===== src/rtl/vga_pkg.sv =====
// Screen geometry and beam-position widths shared by the VGA timing
// generator and everything that consumes its beam coordinates.
package vga_pkg;
    localparam int SCREEN_H_RES = 640;
    localparam int SCREEN_V_RES = 480;
    localparam int X_POS_W      = 10;
    localparam int Y_POS_W      = 10;
endpackage


===== src/rtl/sprite_pkg.sv =====
// Sprite record exchanged between game logic and the renderer, playfield
// decoration constants, colour type and the rectangle hit-test helper.
package sprite_pkg;
    import vga_pkg::*;

    localparam int SCREEN_BORDER        = 10;
    localparam int SEPARATOR_WIDTH      = 6;
    localparam int SEPARATOR_DOT_HEIGHT = 18;
    localparam int DOT_CNT_W            = $clog2(SEPARATOR_DOT_HEIGHT);

    localparam int COLOR_W = 12;
    typedef logic [COLOR_W-1:0] color_t;

    // Rectangle with exclusive right/bottom edges.
    typedef struct packed {
        logic [X_POS_W-1:0] x_pos;
        logic [Y_POS_W-1:0] y_pos;
        logic [X_POS_W-1:0] right;
        logic [Y_POS_W-1:0] bottom;
    } sprite_t;

    // A sprite with right <= x_pos or bottom <= y_pos can never satisfy both
    // bounds, so empty sprites need no special case.
    function automatic logic sprite_hit(input sprite_t s,
                                        input logic [X_POS_W-1:0] x,
                                        input logic [Y_POS_W-1:0] y);
        return (x >= s.x_pos) && (x < s.right) &&
               (y >= s.y_pos) && (y < s.bottom);
    endfunction
endpackage


===== src/rtl/sprite_hit_reg.sv =====
// One sprite lane of the renderer: holds the per-frame shadow copy of a
// sprite record and registers whether the current beam position hits it.
// Ports:
//   clk_i, rst_i  pixel clock, synchronous active-high reset
//   load_i        capture sprite_i into the shadow copy (frame start)
//   sprite_i      live sprite record from game logic
//   x_pos_i       beam column
//   y_pos_i       beam row
//   hit_o         registered hit flag (one cycle after the beam position)
module sprite_hit_reg
    import vga_pkg::*;
    import sprite_pkg::*;
(
    input  logic               clk_i,
    input  logic               rst_i,
    input  logic               load_i,
    input  sprite_t            sprite_i,
    input  logic [X_POS_W-1:0] x_pos_i,
    input  logic [Y_POS_W-1:0] y_pos_i,
    output logic               hit_o
);
    sprite_t r_shadow;
    logic    r_hit;

    // The hit test always uses the shadow value held before this edge, so a
    // load coinciding with a visible pixel still renders that pixel from the
    // previous frame's record.
    always_ff @(posedge clk_i) begin
        if (rst_i) begin
            r_shadow <= '0;
            r_hit    <= 1'b0;
        end else begin
            r_hit <= sprite_hit(r_shadow, x_pos_i, y_pos_i);
            if (load_i) begin
                r_shadow <= sprite_i;
            end
        end
    end

    assign hit_o = r_hit;
endmodule


===== src/rtl/sprite_renderer.sv =====
// Pixel renderer for the pong playfield. Snapshots player/enemy/ball sprite
// records at frame start, draws sprites, top/bottom borders and a dotted
// centre separator, and outputs a colour two clocks after the beam position,
// with hsync/vsync/visible delayed to match.
// Ports:
//   clk_i, rst_i               pixel clock, synchronous active-high reset
//   x_pos_i, y_pos_i           beam position
//   visible_i                  beam inside active area
//   hsync_i, vsync_i           syncs from the timing generator
//   frame_start_i              one-cycle pulse in vblank before row 0
//   player_i, enemy_i, ball_i  live sprite records
//   rgb_o                      pixel colour (0 while blanked)
//   hsync_o, vsync_o, visible_o  inputs delayed to align with rgb_o
module sprite_renderer
    import vga_pkg::*;
    import sprite_pkg::*;
#(
    parameter int                 COLOR_W    = sprite_pkg::COLOR_W,
    parameter logic [COLOR_W-1:0] FG_COLOR   = '1,
    parameter logic [COLOR_W-1:0] BG_COLOR   = '0,
    parameter logic [COLOR_W-1:0] BALL_COLOR = '1
) (
    input  logic               clk_i,
    input  logic               rst_i,
    input  logic [X_POS_W-1:0] x_pos_i,
    input  logic [Y_POS_W-1:0] y_pos_i,
    input  logic               visible_i,
    input  logic               hsync_i,
    input  logic               vsync_i,
    input  logic               frame_start_i,
    input  sprite_t            player_i,
    input  sprite_t            enemy_i,
    input  sprite_t            ball_i,
    output logic [COLOR_W-1:0] rgb_o,
    output logic               hsync_o,
    output logic               vsync_o,
    output logic               visible_o
);
    localparam logic [X_POS_W-1:0] SEP_X_LO =
        X_POS_W'(SCREEN_H_RES / 2 - SEPARATOR_WIDTH / 2);
    localparam logic [X_POS_W-1:0] SEP_X_HI =
        X_POS_W'(SCREEN_H_RES / 2 + SEPARATOR_WIDTH / 2);
    localparam logic [Y_POS_W-1:0] BORDER_TOP = Y_POS_W'(SCREEN_BORDER);
    localparam logic [Y_POS_W-1:0] BORDER_BOT = Y_POS_W'(SCREEN_V_RES - SCREEN_BORDER);
    localparam logic [DOT_CNT_W-1:0] DOT_LAST = DOT_CNT_W'(SEPARATOR_DOT_HEIGHT - 1);

    // Sprite lanes: 0 = player, 1 = enemy, 2 = ball.
    localparam int N_SPRITES = 3;
    localparam int IDX_BALL  = 2;

    sprite_t w_sprites [N_SPRITES];
    logic [N_SPRITES-1:0] w_hit;

    assign w_sprites[0] = player_i;
    assign w_sprites[1] = enemy_i;
    assign w_sprites[2] = ball_i;

    for (genvar gi = 0; gi < N_SPRITES; gi++) begin : g_sprite
        sprite_hit_reg u_hit (
            .clk_i    (clk_i),
            .rst_i    (rst_i),
            .load_i   (frame_start_i),
            .sprite_i (w_sprites[gi]),
            .x_pos_i  (x_pos_i),
            .y_pos_i  (y_pos_i),
            .hit_o    (w_hit[gi])
        );
    end

    // Separator dot pattern. The counter holds the number of rows already
    // finished inside the current dot; it advances at the first pixel of
    // every visible row except row 0, so each dot covers exactly
    // SEPARATOR_DOT_HEIGHT rows starting at the top of the screen.
    logic [DOT_CNT_W-1:0] r_dot_cnt;
    logic                 r_dot_on;
    logic                 w_row_advance;

    assign w_row_advance = visible_i && (x_pos_i == '0) && (y_pos_i != '0);

    always_ff @(posedge clk_i) begin
        if (rst_i || frame_start_i) begin
            r_dot_cnt <= '0;
            r_dot_on  <= 1'b1;
        end else if (w_row_advance) begin
            if (r_dot_cnt == DOT_LAST) begin
                r_dot_cnt <= '0;
                r_dot_on  <= ~r_dot_on;
            end else begin
                r_dot_cnt <= r_dot_cnt + 1'b1;
            end
        end
    end

    logic w_border;
    logic w_sep;

    assign w_border = (y_pos_i < BORDER_TOP) || (y_pos_i >= BORDER_BOT);
    assign w_sep    = r_dot_on && (x_pos_i >= SEP_X_LO) && (x_pos_i < SEP_X_HI);

    // Stage 1: decoration flags and delayed syncs (sprite flags live in the lanes).
    logic r_border_s1, r_sep_s1, r_vis_s1, r_hs_s1, r_vs_s1;

    always_ff @(posedge clk_i) begin
        if (rst_i) begin
            r_border_s1 <= 1'b0;
            r_sep_s1    <= 1'b0;
            r_vis_s1    <= 1'b0;
            r_hs_s1     <= 1'b0;
            r_vs_s1     <= 1'b0;
        end else begin
            r_border_s1 <= w_border;
            r_sep_s1    <= w_sep;
            r_vis_s1    <= visible_i;
            r_hs_s1     <= hsync_i;
            r_vs_s1     <= vsync_i;
        end
    end

    // Stage 2: colour select with fixed priority, forced black while blanked.
    logic [COLOR_W-1:0] w_color;

    always_comb begin
        w_color = BG_COLOR;
        if (w_hit[IDX_BALL]) begin
            w_color = BALL_COLOR;
        end else if (w_hit[0] || w_hit[1] || r_border_s1 || r_sep_s1) begin
            w_color = FG_COLOR;
        end
        if (!r_vis_s1) begin
            w_color = '0;
        end
    end

    logic [COLOR_W-1:0] r_rgb;
    logic               r_vis_s2, r_hs_s2, r_vs_s2;

    always_ff @(posedge clk_i) begin
        if (rst_i) begin
            r_rgb    <= '0;
            r_vis_s2 <= 1'b0;
            r_hs_s2  <= 1'b0;
            r_vs_s2  <= 1'b0;
        end else begin
            r_rgb    <= w_color;
            r_vis_s2 <= r_vis_s1;
            r_hs_s2  <= r_hs_s1;
            r_vs_s2  <= r_vs_s1;
        end
    end

    assign rgb_o     = r_rgb;
    assign hsync_o   = r_hs_s2;
    assign vsync_o   = r_vs_s2;
    assign visible_o = r_vis_s2;
endmodule

===== config.mk =====
export PLATFORM = ihp-sg13g2
export DESIGN_NAME = sprite_renderer
export DESIGN_NICKNAME = d
export VERILOG_FILES = /design/src/rtl/vga_pkg.sv /design/src/rtl/sprite_pkg.sv /design/src/rtl/sprite_hit_reg.sv /design/src/rtl/sprite_renderer.sv
export SDC_FILE = /design/constraint.sdc
export NUM_CORES = 1
export LEC_CHECK = 0
export BUFFER_PORTS_ARGS = -buffer_cell sg13g2_buf_4
export CAP_MARGIN = 20
export CORE_ASPECT_RATIO = 1.1
export CORE_MARGIN = 20
export CORE_UTILIZATION = 45
export DETAILED_ROUTE_END_ITERATION = 10
export PLACE_DENSITY = 0.7
export RECOVER_POWER = 25
export SETUP_SLACK_MARGIN = 0.1
export SLEW_MARGIN = 15
export SYNTH_ARGS = -nofsm -noshare
export SYNTH_HDL_FRONTEND = slang
export SYNTH_HIERARCHICAL = 1
export SYNTH_SLANG_ARGS = --single-unit

===== constraint.sdc =====
create_clock -name clk_i -period 1.2 [get_ports clk_i]
set_clock_uncertainty 0.2 [all_clocks]
set_input_delay 0.06 -clock clk_i [delete_from_list [all_inputs] [get_ports clk_i]]
set_output_delay 0.06 -clock clk_i [all_outputs]
set_load 0.02 [all_outputs]

==> results of run 1 <==
-- critical path, stage by stage, from the launching register on --
cell and delay [ns]:
sg13g2_dfrbpq_2 0.19, sg13g2_buf_1 0.07, sg13g2_nor2b_1 0.09, sg13g2_a221oi_1 0.04
sg13g2_buf_2 0.11, sg13g2_buf_1 0.07, sg13g2_buf_1 0.07, sg13g2_nor2_2 0.05
sg13g2_nand2_1 0.05, sg13g2_and4_1 0.11, sg13g2_nor4_2 0.10
-- layout make-up --
class | count | area share, %
Sequential cell | 138 | 27.0
Timing Repair Buffer | 620 | 33.9
Tie cell | 138 | 3.99
Clock buffer | 49 | 5.99
Multi-Input combinational cell | 743 | 27.6
Clock inverter | 10 | 0.217
Inverter | 55 | 1.20
-- layer usage --
metal / share of wire [%] / vias to the layer above / wire length (µm) / global-route usage (%)
Metal5: 0.0022 / - / 1 / 0
Metal4: 7.1 / 2 / 3220 / 0.544
Metal3: 40 / 438 / 18000 / 17.4
Metal2: 53 / 4382 / 24100 / 33.0
Metal1: - / 4827 / - / -
-- worst paths after layout --
kind / startpoint / to / slack (ns)
worst min-delay path: visible_i / r_dot_cnt[4] / -0.13
worst min register to register: r_hs_s1 / hsync_o / 0.06
worst max-delay path: g_sprite[2].u_hit/r_shadow[11] / g_sprite[2].u_hit/hit_o / -0.09
worst max register to register: g_sprite[2].u_hit/r_shadow[11] / g_sprite[2].u_hit/hit_o / -0.09
-- power breakdown --
group	internal [W]	switching (W)	total, W
Sequential	0.00649	0.000111	0.00660
Combinational	0.00118	0.000757	0.00193
Clock	0.00398	0.00178	0.00575
Total	0.0116	0.00265	0.0143
-- synth_stat cells, types with 3 or more instances --
cell type	count
sg13g2_nand3_1	14
sg13g2_buf_1	54
sg13g2_nand2b_1	191
sg13g2_a221oi_1	25
sg13g2_nor2b_1	48
sg13g2_nand4_1	15
sg13g2_and2_1	11
sg13g2_nand3b_1	3
sg13g2_or4_1	3
sg13g2_nand2_1	139
sg13g2_o21ai_1	35
sg13g2_inv_1	55
sg13g2_and4_1	3
sg13g2_dfrbpq_1	138
sg13g2_a21oi_1	146
sg13g2_xor2_1	13
sg13g2_nor3_1	21
sg13g2_nor4_1	15
sg13g2_a22oi_1	9
sg13g2_a21o_1	9
sg13g2_nor2_1	35
sg13g2_tiehi	4
-- cell families after synthesis --
group,Yosys count,synth area share [%]
AND/OR/NAND/NOR,503,30.6
buffers and inverters,109,4.83
XOR/XNOR,14,1.42
other,4,0.203
multiplexers,2,0.266
AO/OA/AOI/OAI,224,15.5
flip-flops,138,47.2
-- per-stage QoR --
step	TNS (ns)	area, µm²	util, %	setup WS, ns	power, W
2_1_floorplan	0	15300	-	0.0126	0.00722
3_3_place_gp	-0.491	19000	61.7	-0.0847	0.00791
3_5_place_dp	-1.19	19000	61.8	-0.256	0.00794
4_1_cts	-0.313	24900	80.9	-0.0622	0.0141
5_1_grt	-0.861	25100	81.6	-0.173	0.0147
6_report	-0.464	25100	81.6	-0.0898	0.0143
-- repair_timing --
item                                    CTS  global route
endpoints found under the setup margin   16            24
setup buffers                            10             9
resized for setup                        14            24
pin swaps                                18            17
hold buffers                            256            16
hold endpoints to repair                136            14
==> results.md, run 1 <==
* Result of the run: finished, violations left
* Violations in the final reports: hold timing, fanout limit, setup timing
* Unrepaired setup endpoints after global routing: yes
* Number of standard cells after synthesis at 994
* Critical path start-end classification: reg -> reg
* R2r worst-path depth at 10
* Count of antenna diodes in the layout at 0
* Commonest cells after routing, fill and taps aside: sg13g2_dlygate4sd3_1 (262), sg13g2_nand2b_1 (191), sg13g2_buf_4 (168), sg13g2_buf_1 (145), sg13g2_a21oi_1 (142)
* Peak ir drop on the vdd network at ~0.026 V
* Post-layout instance count excluding filler cells at around 1.8k
* Die width at around 210 µm
* Worst path required time at between 1 and 1.5 ns
* Critical path peak fanout at 3
* Number of buffers on the longest clock path at 3
* Remaining global-route overflow at 0
* Number of flip-flops in the largest register at 120
* Area share of the largest cell type after synthesis at between 40 and 50%
* Flip-flop and latch count after synthesis at approximately 140
* Dominant synthesized flop cell: sg13g2_dfrbpq_1
* Std-Cell Core Area at 0.0307 mm²
* Total via count after detailed routing at approximately 9.6k
* Initial DRC count at ~600
* Max-fanout violation count at 1
* Worst min path class: in -> reg
* Synth area leader: sg13g2_dfrbpq_1
* Leakage power total at 619 nW
* Category of the worst setup path capture point: flip-flop
* Share of synthesized area occupied by flip-flops and latches at a little under half
* Port Buffers at 160
* Antenna violations before repair at 0
* Total power divided by cell area at between 500 and 600 mW/mm²
* Final hold slack at -0.134 ns
* Detailed-router iteration count before antenna repair at 6
* Clock network latency to the later pin of the worst-skew pair at roughly 0.37 ns
* Std-Cell Rows at 48
* Worst hold path cell count at 5
* Max-cap violation count at 0
* Clock root buffer: sg13g2_buf_8
* Tot GR Track Use at 12.3%
* Final setup viols at 8
* Top reg by flops: g_sprite.u_hit/r_shadow
* Highest clock rate at 775 MHz
* Initial cell density of the core at a little under half
* Endpoints failing hold at 6
* Final WS setup at -0.0898 ns
* Total number of nets in the final design at 1891
* Area taken by multi-input logic gates at roughly 0.0069 mm²
* Number of I/O pins at 161
* Share of cells above drive strength 1 at between 10% and 20%
* Last weighted congestion value of the routability-driven placer at 0.584
* Fill cell count at 1130
* Most common cell after layout, fill and taps aside: sg13g2_dlygate4sd3_1
* Full die area at between 0.04 and 0.05 mm²
* Transition time at the pin with the least slew margin at 0.228 ns
* Number of CTS-inserted buffers at between 40 and 50
* Routed via count divided by cell count at 5.50
* Max-slew violation count at 0
* Average cell area after synthesis at ~14 µm²
* Setup crit start kind: flip-flop
* Clk slew on worst S/H paths at ~0.030 ns
* Number of warnings issued by yosys at 6
* Well-tap cell count at 0
* Period minus WS final at between 1 and 1.5 ns
* DRC violations left at 0
* Data arrival time of the critical path at about 1.3 ns
* Total Routed Length at between 40000 and 50000 µm
* Max H-tree Level at 5
* Number of global-route vias before repair at ~9.5k
* Cell area after synthesis at ~0.014 mm²
* Final period util at 107%
* Routed Antenna Nets at 0
* DR WL/cell at 25.9 µm
* Height of the die at 227 µm
* Yosys cell types at 30
* Total placed cells including tap cells at ~1.4k
* Cell types with the largest area share after synthesis: sg13g2_dfrbpq_1 (47%), sg13g2_nand2b_1 (12%), sg13g2_a21oi_1 (9.3%)
* Max-slew headroom at the worst pin at about nine tenths
* Sequential cell area at about 0.0068 mm²
* Pin count of the biggest net entering global routing at 17
* Wire length of the first global-routing pass at approximately 67000 µm
* Sink Count at 138
* Syn-to-layout area delta at 75.3%
* Estimated wirelength of the detail-placed design at 28600 µm
* Clock tree from TritonCTS: done
Power figures use the tool's default switching activity.
==> run 2: changes to the inputs <==
- SYNTH_HIERARCHICAL: 1 -> default
==> results.md, run 2 <==
* Result of the run: finished, violations left
* Violations in the final reports: hold timing, fanout limit, setup timing
* Clock root buffer: sg13g2_buf_8
* Most frequent cells after synthesis: sg13g2_nand2b_1 (159), sg13g2_nand2_1 (152), sg13g2_a21oi_1 (151)
* Internal power contribution at 0.0115 W (-0.87%)
* Number of buffers on the longest clock path at 3 (unchanged)
* Total number of nets in the final design at 1876 (-0.79%)
* Max H-tree Level at 5 (unchanged)
* Peak ir drop on the vdd network at 0.0146 V (-43%)
* Sink Count at 138 (unchanged)
* Clock tree from TritonCTS: done
* Crit Reg-Reg Startpoint: g_sprite[1].u_hit.r_shadow[23]
* Highest clock rate at 687 MHz (-11%)
* Number of warnings issued by yosys at 1 (-5)
* Area share of the largest cell type after synthesis at 47.5% (+0.24 points)
* Leakage power total at 632 nW (+2.1%)
* Number of CTS-inserted buffers at 49 (unchanged)
* Syn-to-layout area delta at 70.9%
* Relative contribution of sequential cells to total power at 46.8% (+0.6 points)
* Critical path peak fanout at 8 (+5)
* Port Buffers at 160 (unchanged)
* Reported net switching power at 0.00258 W (-2.5%)
* Last weighted congestion value of the routability-driven placer at 0.594 (+1.8%)
* Design Area, Final at 0.0243 mm² (-3.0%)
* Dominant synthesized flop cell: sg13g2_dfrbpq_1
* Pin count of the biggest net entering global routing at 17 (unchanged)
* Estimated wirelength of the detail-placed design at 28400 µm (-0.50%)
* Clk slew on worst S/H paths at 0.03 ns (about the same)
* Setup slack of the worst register-to-register path at -0.16 ns (-0.07 ns)
* Worst min path class: in -> reg
* Synth area leader: sg13g2_dfrbpq_1
* Max-fanout violation count at 1 (unchanged)
* Final period util at 121% (+14 points)
* Max-slew headroom at the worst pin at 90.3% (-0.66 points)
* Cell types with the largest area share after synthesis: sg13g2_dfrbpq_1 (47%), sg13g2_nand2b_1 (10%), sg13g2_a21oi_1 (9.6%)
* Std-Cell Core Area at 0.0307 mm² (unchanged)
* Top reg by flops: g_sprite.u_hit.r_shadow
* Count of antenna diodes in the layout at 0 (unchanged)
* Comb power frac at 12.8% (-0.7 points)
* Fill cell count at 1257 (+11%)
* Max-slew violation count at 0 (unchanged)
* Routed Antenna Nets at 0 (unchanged)
* Total Neg Setup Slack at -4.98 ns (-4.52 ns)
* Die width at 210 µm (-0.20%)
* Final WS setup at -0.256 ns (-0.167 ns)
* Hold EP: r_sep_s1
* Share of cells above drive strength 1 at 16.2% (-0.49 points)
* Final hold slack at -0.206 ns (-0.0724 ns)
* Number of I/O pins at 161 (unchanged)
* Wire length of the first global-routing pass at 63400 µm (-4.9%)
* Worst path required time at 1.25 ns (+0.02 ns)
* Most frequent cell after synthesis: sg13g2_nand2b_1
* Remaining global-route overflow at 0 (unchanged)
* Unrepaired setup endpoints after global routing: yes
* Tot GR Track Use at 11.5% (-0.72 points)
* Total via count after detailed routing at 9247 (-4.2%)
* Antenna violations before repair at 0 (unchanged)
* Detailed-router iteration count before antenna repair at 4 (-2)
* Category of the worst setup path capture point: flip-flop
* Final setup viols at 73 (+65)
* Share of synthesized area occupied by flip-flops and latches at 47.5% (+0.24 points)
* Flip-flop and latch count after synthesis at 138 (unchanged)
* Max-cap violation count at 0 (unchanged)
* Number of global-route vias before repair at 9423 (-1.1%)
* Well-tap cell count at 0 (unchanged)
* Net switching fraction of the power at 18.3% (-0.25 points)
* Reg-to-Reg End: g_sprite[1].u_hit.hit_o
* Std-Cell Rows at 48 (unchanged)
* Number of flip-flops in the largest register at 120 (unchanged)
* Data arrival time of the critical path at 1.51 ns (+0.19 ns)
* Initial cell density of the core at 46.3% (-0.23 points)
* Most common cell after layout, fill and taps aside: sg13g2_dlygate4sd3_1
* Initial DRC count at 552 (-7.8%)
* Routed via count divided by cell count at 5.32 (-3.3%)
* Clock network latency to the later pin of the worst-skew pair at 0.37 ns (about the same)
* Endpoints failing hold at 4 (-2)
* Yosys cell types at 35 (+17%)
* Worst hold path cell count at 5 (unchanged)
* Clock share of power at 40.5% (+0.2 points)
* Setup crit start kind: input pin
* DRC violations left at 0 (unchanged)
* Post-placement cell area at 0.0189 mm² (-0.62%)
* Cell area after synthesis at 0.0142 mm² (-0.49%)
* Average cell area after synthesis at 14.5 µm² (+0.93%)
* Number of standard cells after synthesis at 980 (-1.4%)
* Full die area at 0.0475 mm² (-0.40%)
* Critical path start-end classification: in -> reg
* Transition time at the pin with the least slew margin at 0.244 ns (+0.0164 ns)
* Height of the die at 227 µm (-0.20%)
* Commonest cells after routing, fill and taps aside: sg13g2_dlygate4sd3_1 (233), sg13g2_buf_1 (202), sg13g2_buf_4 (160), sg13g2_nand2b_1 (159), sg13g2_nand2_1 (152)
* Period minus WS final at 1.46 ns (+0.167 ns)
* Worst hold start: x_pos_i[4]
* Total power divided by cell area at 580 mW/mm² (+1.9%)
* R2r worst-path depth at 7 (-3)
* DR WL/cell at 24.1 µm (-6.7%)
* Total Routed Length at 41900 µm (-7.5%)
## run 2: changes by cell type in the layout (fill, tap and decap cells not counted), moves of 20 or more
cell	delta
sg13g2_nand2b_1	-32
sg13g2_o21ai_1	+24
sg13g2_nor2b_1	-20
sg13g2_buf_1	+57
sg13g2_dlygate4sd3_1	-29
## run 2: cells by family (layout without fill, tap and decap cells)
family | after synthesis | after routing | share of synthesized area [%]
buf+inv | 121 | 742 | 6.42
other cells | 1 | 138 | 0.0510
simple gates | 447 | 447 | 26.9
compound gates | 259 | 259 | 17.7
mux | 1 | 1 | 0.127
xor+xnor | 13 | 13 | 1.32
flops | 138 | 138 | 47.5
## run 2: per-layer routing
layer   vias to the layer above  routed length [µm]  GRT usage [%]
Metal3                      279               17900           17.5
Metal2                     4179               21900           29.6
Metal4                        5                2130          0.470
Metal5                        -                  24              0
Metal1                     4784                   -              -
## run 2: worst max-delay path, stage by stage
cell,delay (ns)
sg13g2_buf_4,0.08
sg13g2_dlygate4sd2_1,0.21
sg13g2_dlygate4sd3_1,0.52
sg13g2_buf_1,0.16
sg13g2_a21oi_1,0.09
sg13g2_dlygate4sd3_1,0.38
## run 2: how the worst max path moves through the flow
stage | startpoint | to | slack (ns) | cells after the start
detailed placement | y_pos_i[2] | r_dot_cnt[2] | -0.24 | 9
finish | rst_i | g_sprite[0].u_hit.r_shadow[2] | -0.26 | 6
floorplan | x_pos_i[4] | r_dot_cnt[3] | -0.05 | 9
global route | rst_i | g_sprite[0].u_hit.r_shadow[3] | -0.27 | 6
global placement | g_sprite[2].u_hit.r_shadow[21] | g_sprite[2].u_hit.hit_o | -0.23 | 8
CTS | g_sprite[1].u_hit.r_shadow[20] | g_sprite[1].u_hit.hit_o | -0.16 | 7
## run 2: layout make-up
| class | count | area (µm²) | area share, % |
|---|---|---|---|
| Tie cell | 138 | 1000 | 4.12 |
| Sequential cell | 138 | 6780 | 27.9 |
| Multi-Input combinational cell | 720 | 6640 | 27.3 |
| Clock buffer | 49 | 1500 | 6.18 |
| Timing Repair Buffer | 636 | 8090 | 33.2 |
| Inverter | 47 | 270 | 1.11 |
| Clock inverter | 10 | 54.4 | 0.224 |
## run 2: per-stage QoR
stage	hold slack [ns]	setup WS (ns)	power (W)	util, %	cells
floorplan	-0.0499	-0.0501	0.00727	-	1117
global placement	0.0174	-0.229	0.00788	61.4	1433
detailed placement	0.0198	-0.242	0.00790	61.4	1433
CTS	-0.240	-0.156	0.0141	79.1	1728
global route	-0.232	-0.268	0.0145	79.2	1738
finish	-0.206	-0.256	0.0141	79.2	1738
## run 2: power groups by stage
stage | sequential (W) | clock [W] | combinational, W
2_1_floorplan | 0.00660 | 0 | 0.000667
3_3_place_gp | 0.00663 | 0 | 0.00125
3_5_place_dp | 0.00664 | 0 | 0.00127
4_1_cts | 0.00659 | 0.00573 | 0.00175
5_1_grt | 0.00662 | 0.00596 | 0.00195
6_report | 0.00660 | 0.00571 | 0.00180
## run 2: timing repair
action                     in CTS  in global routing
setup endpoints to repair      11                 72
hold buffers                  234                 13
gates resized for setup        13                 28
hold endpoints to repair      135                 41
setup buffers                   2                  7
pin swaps                      10                 11
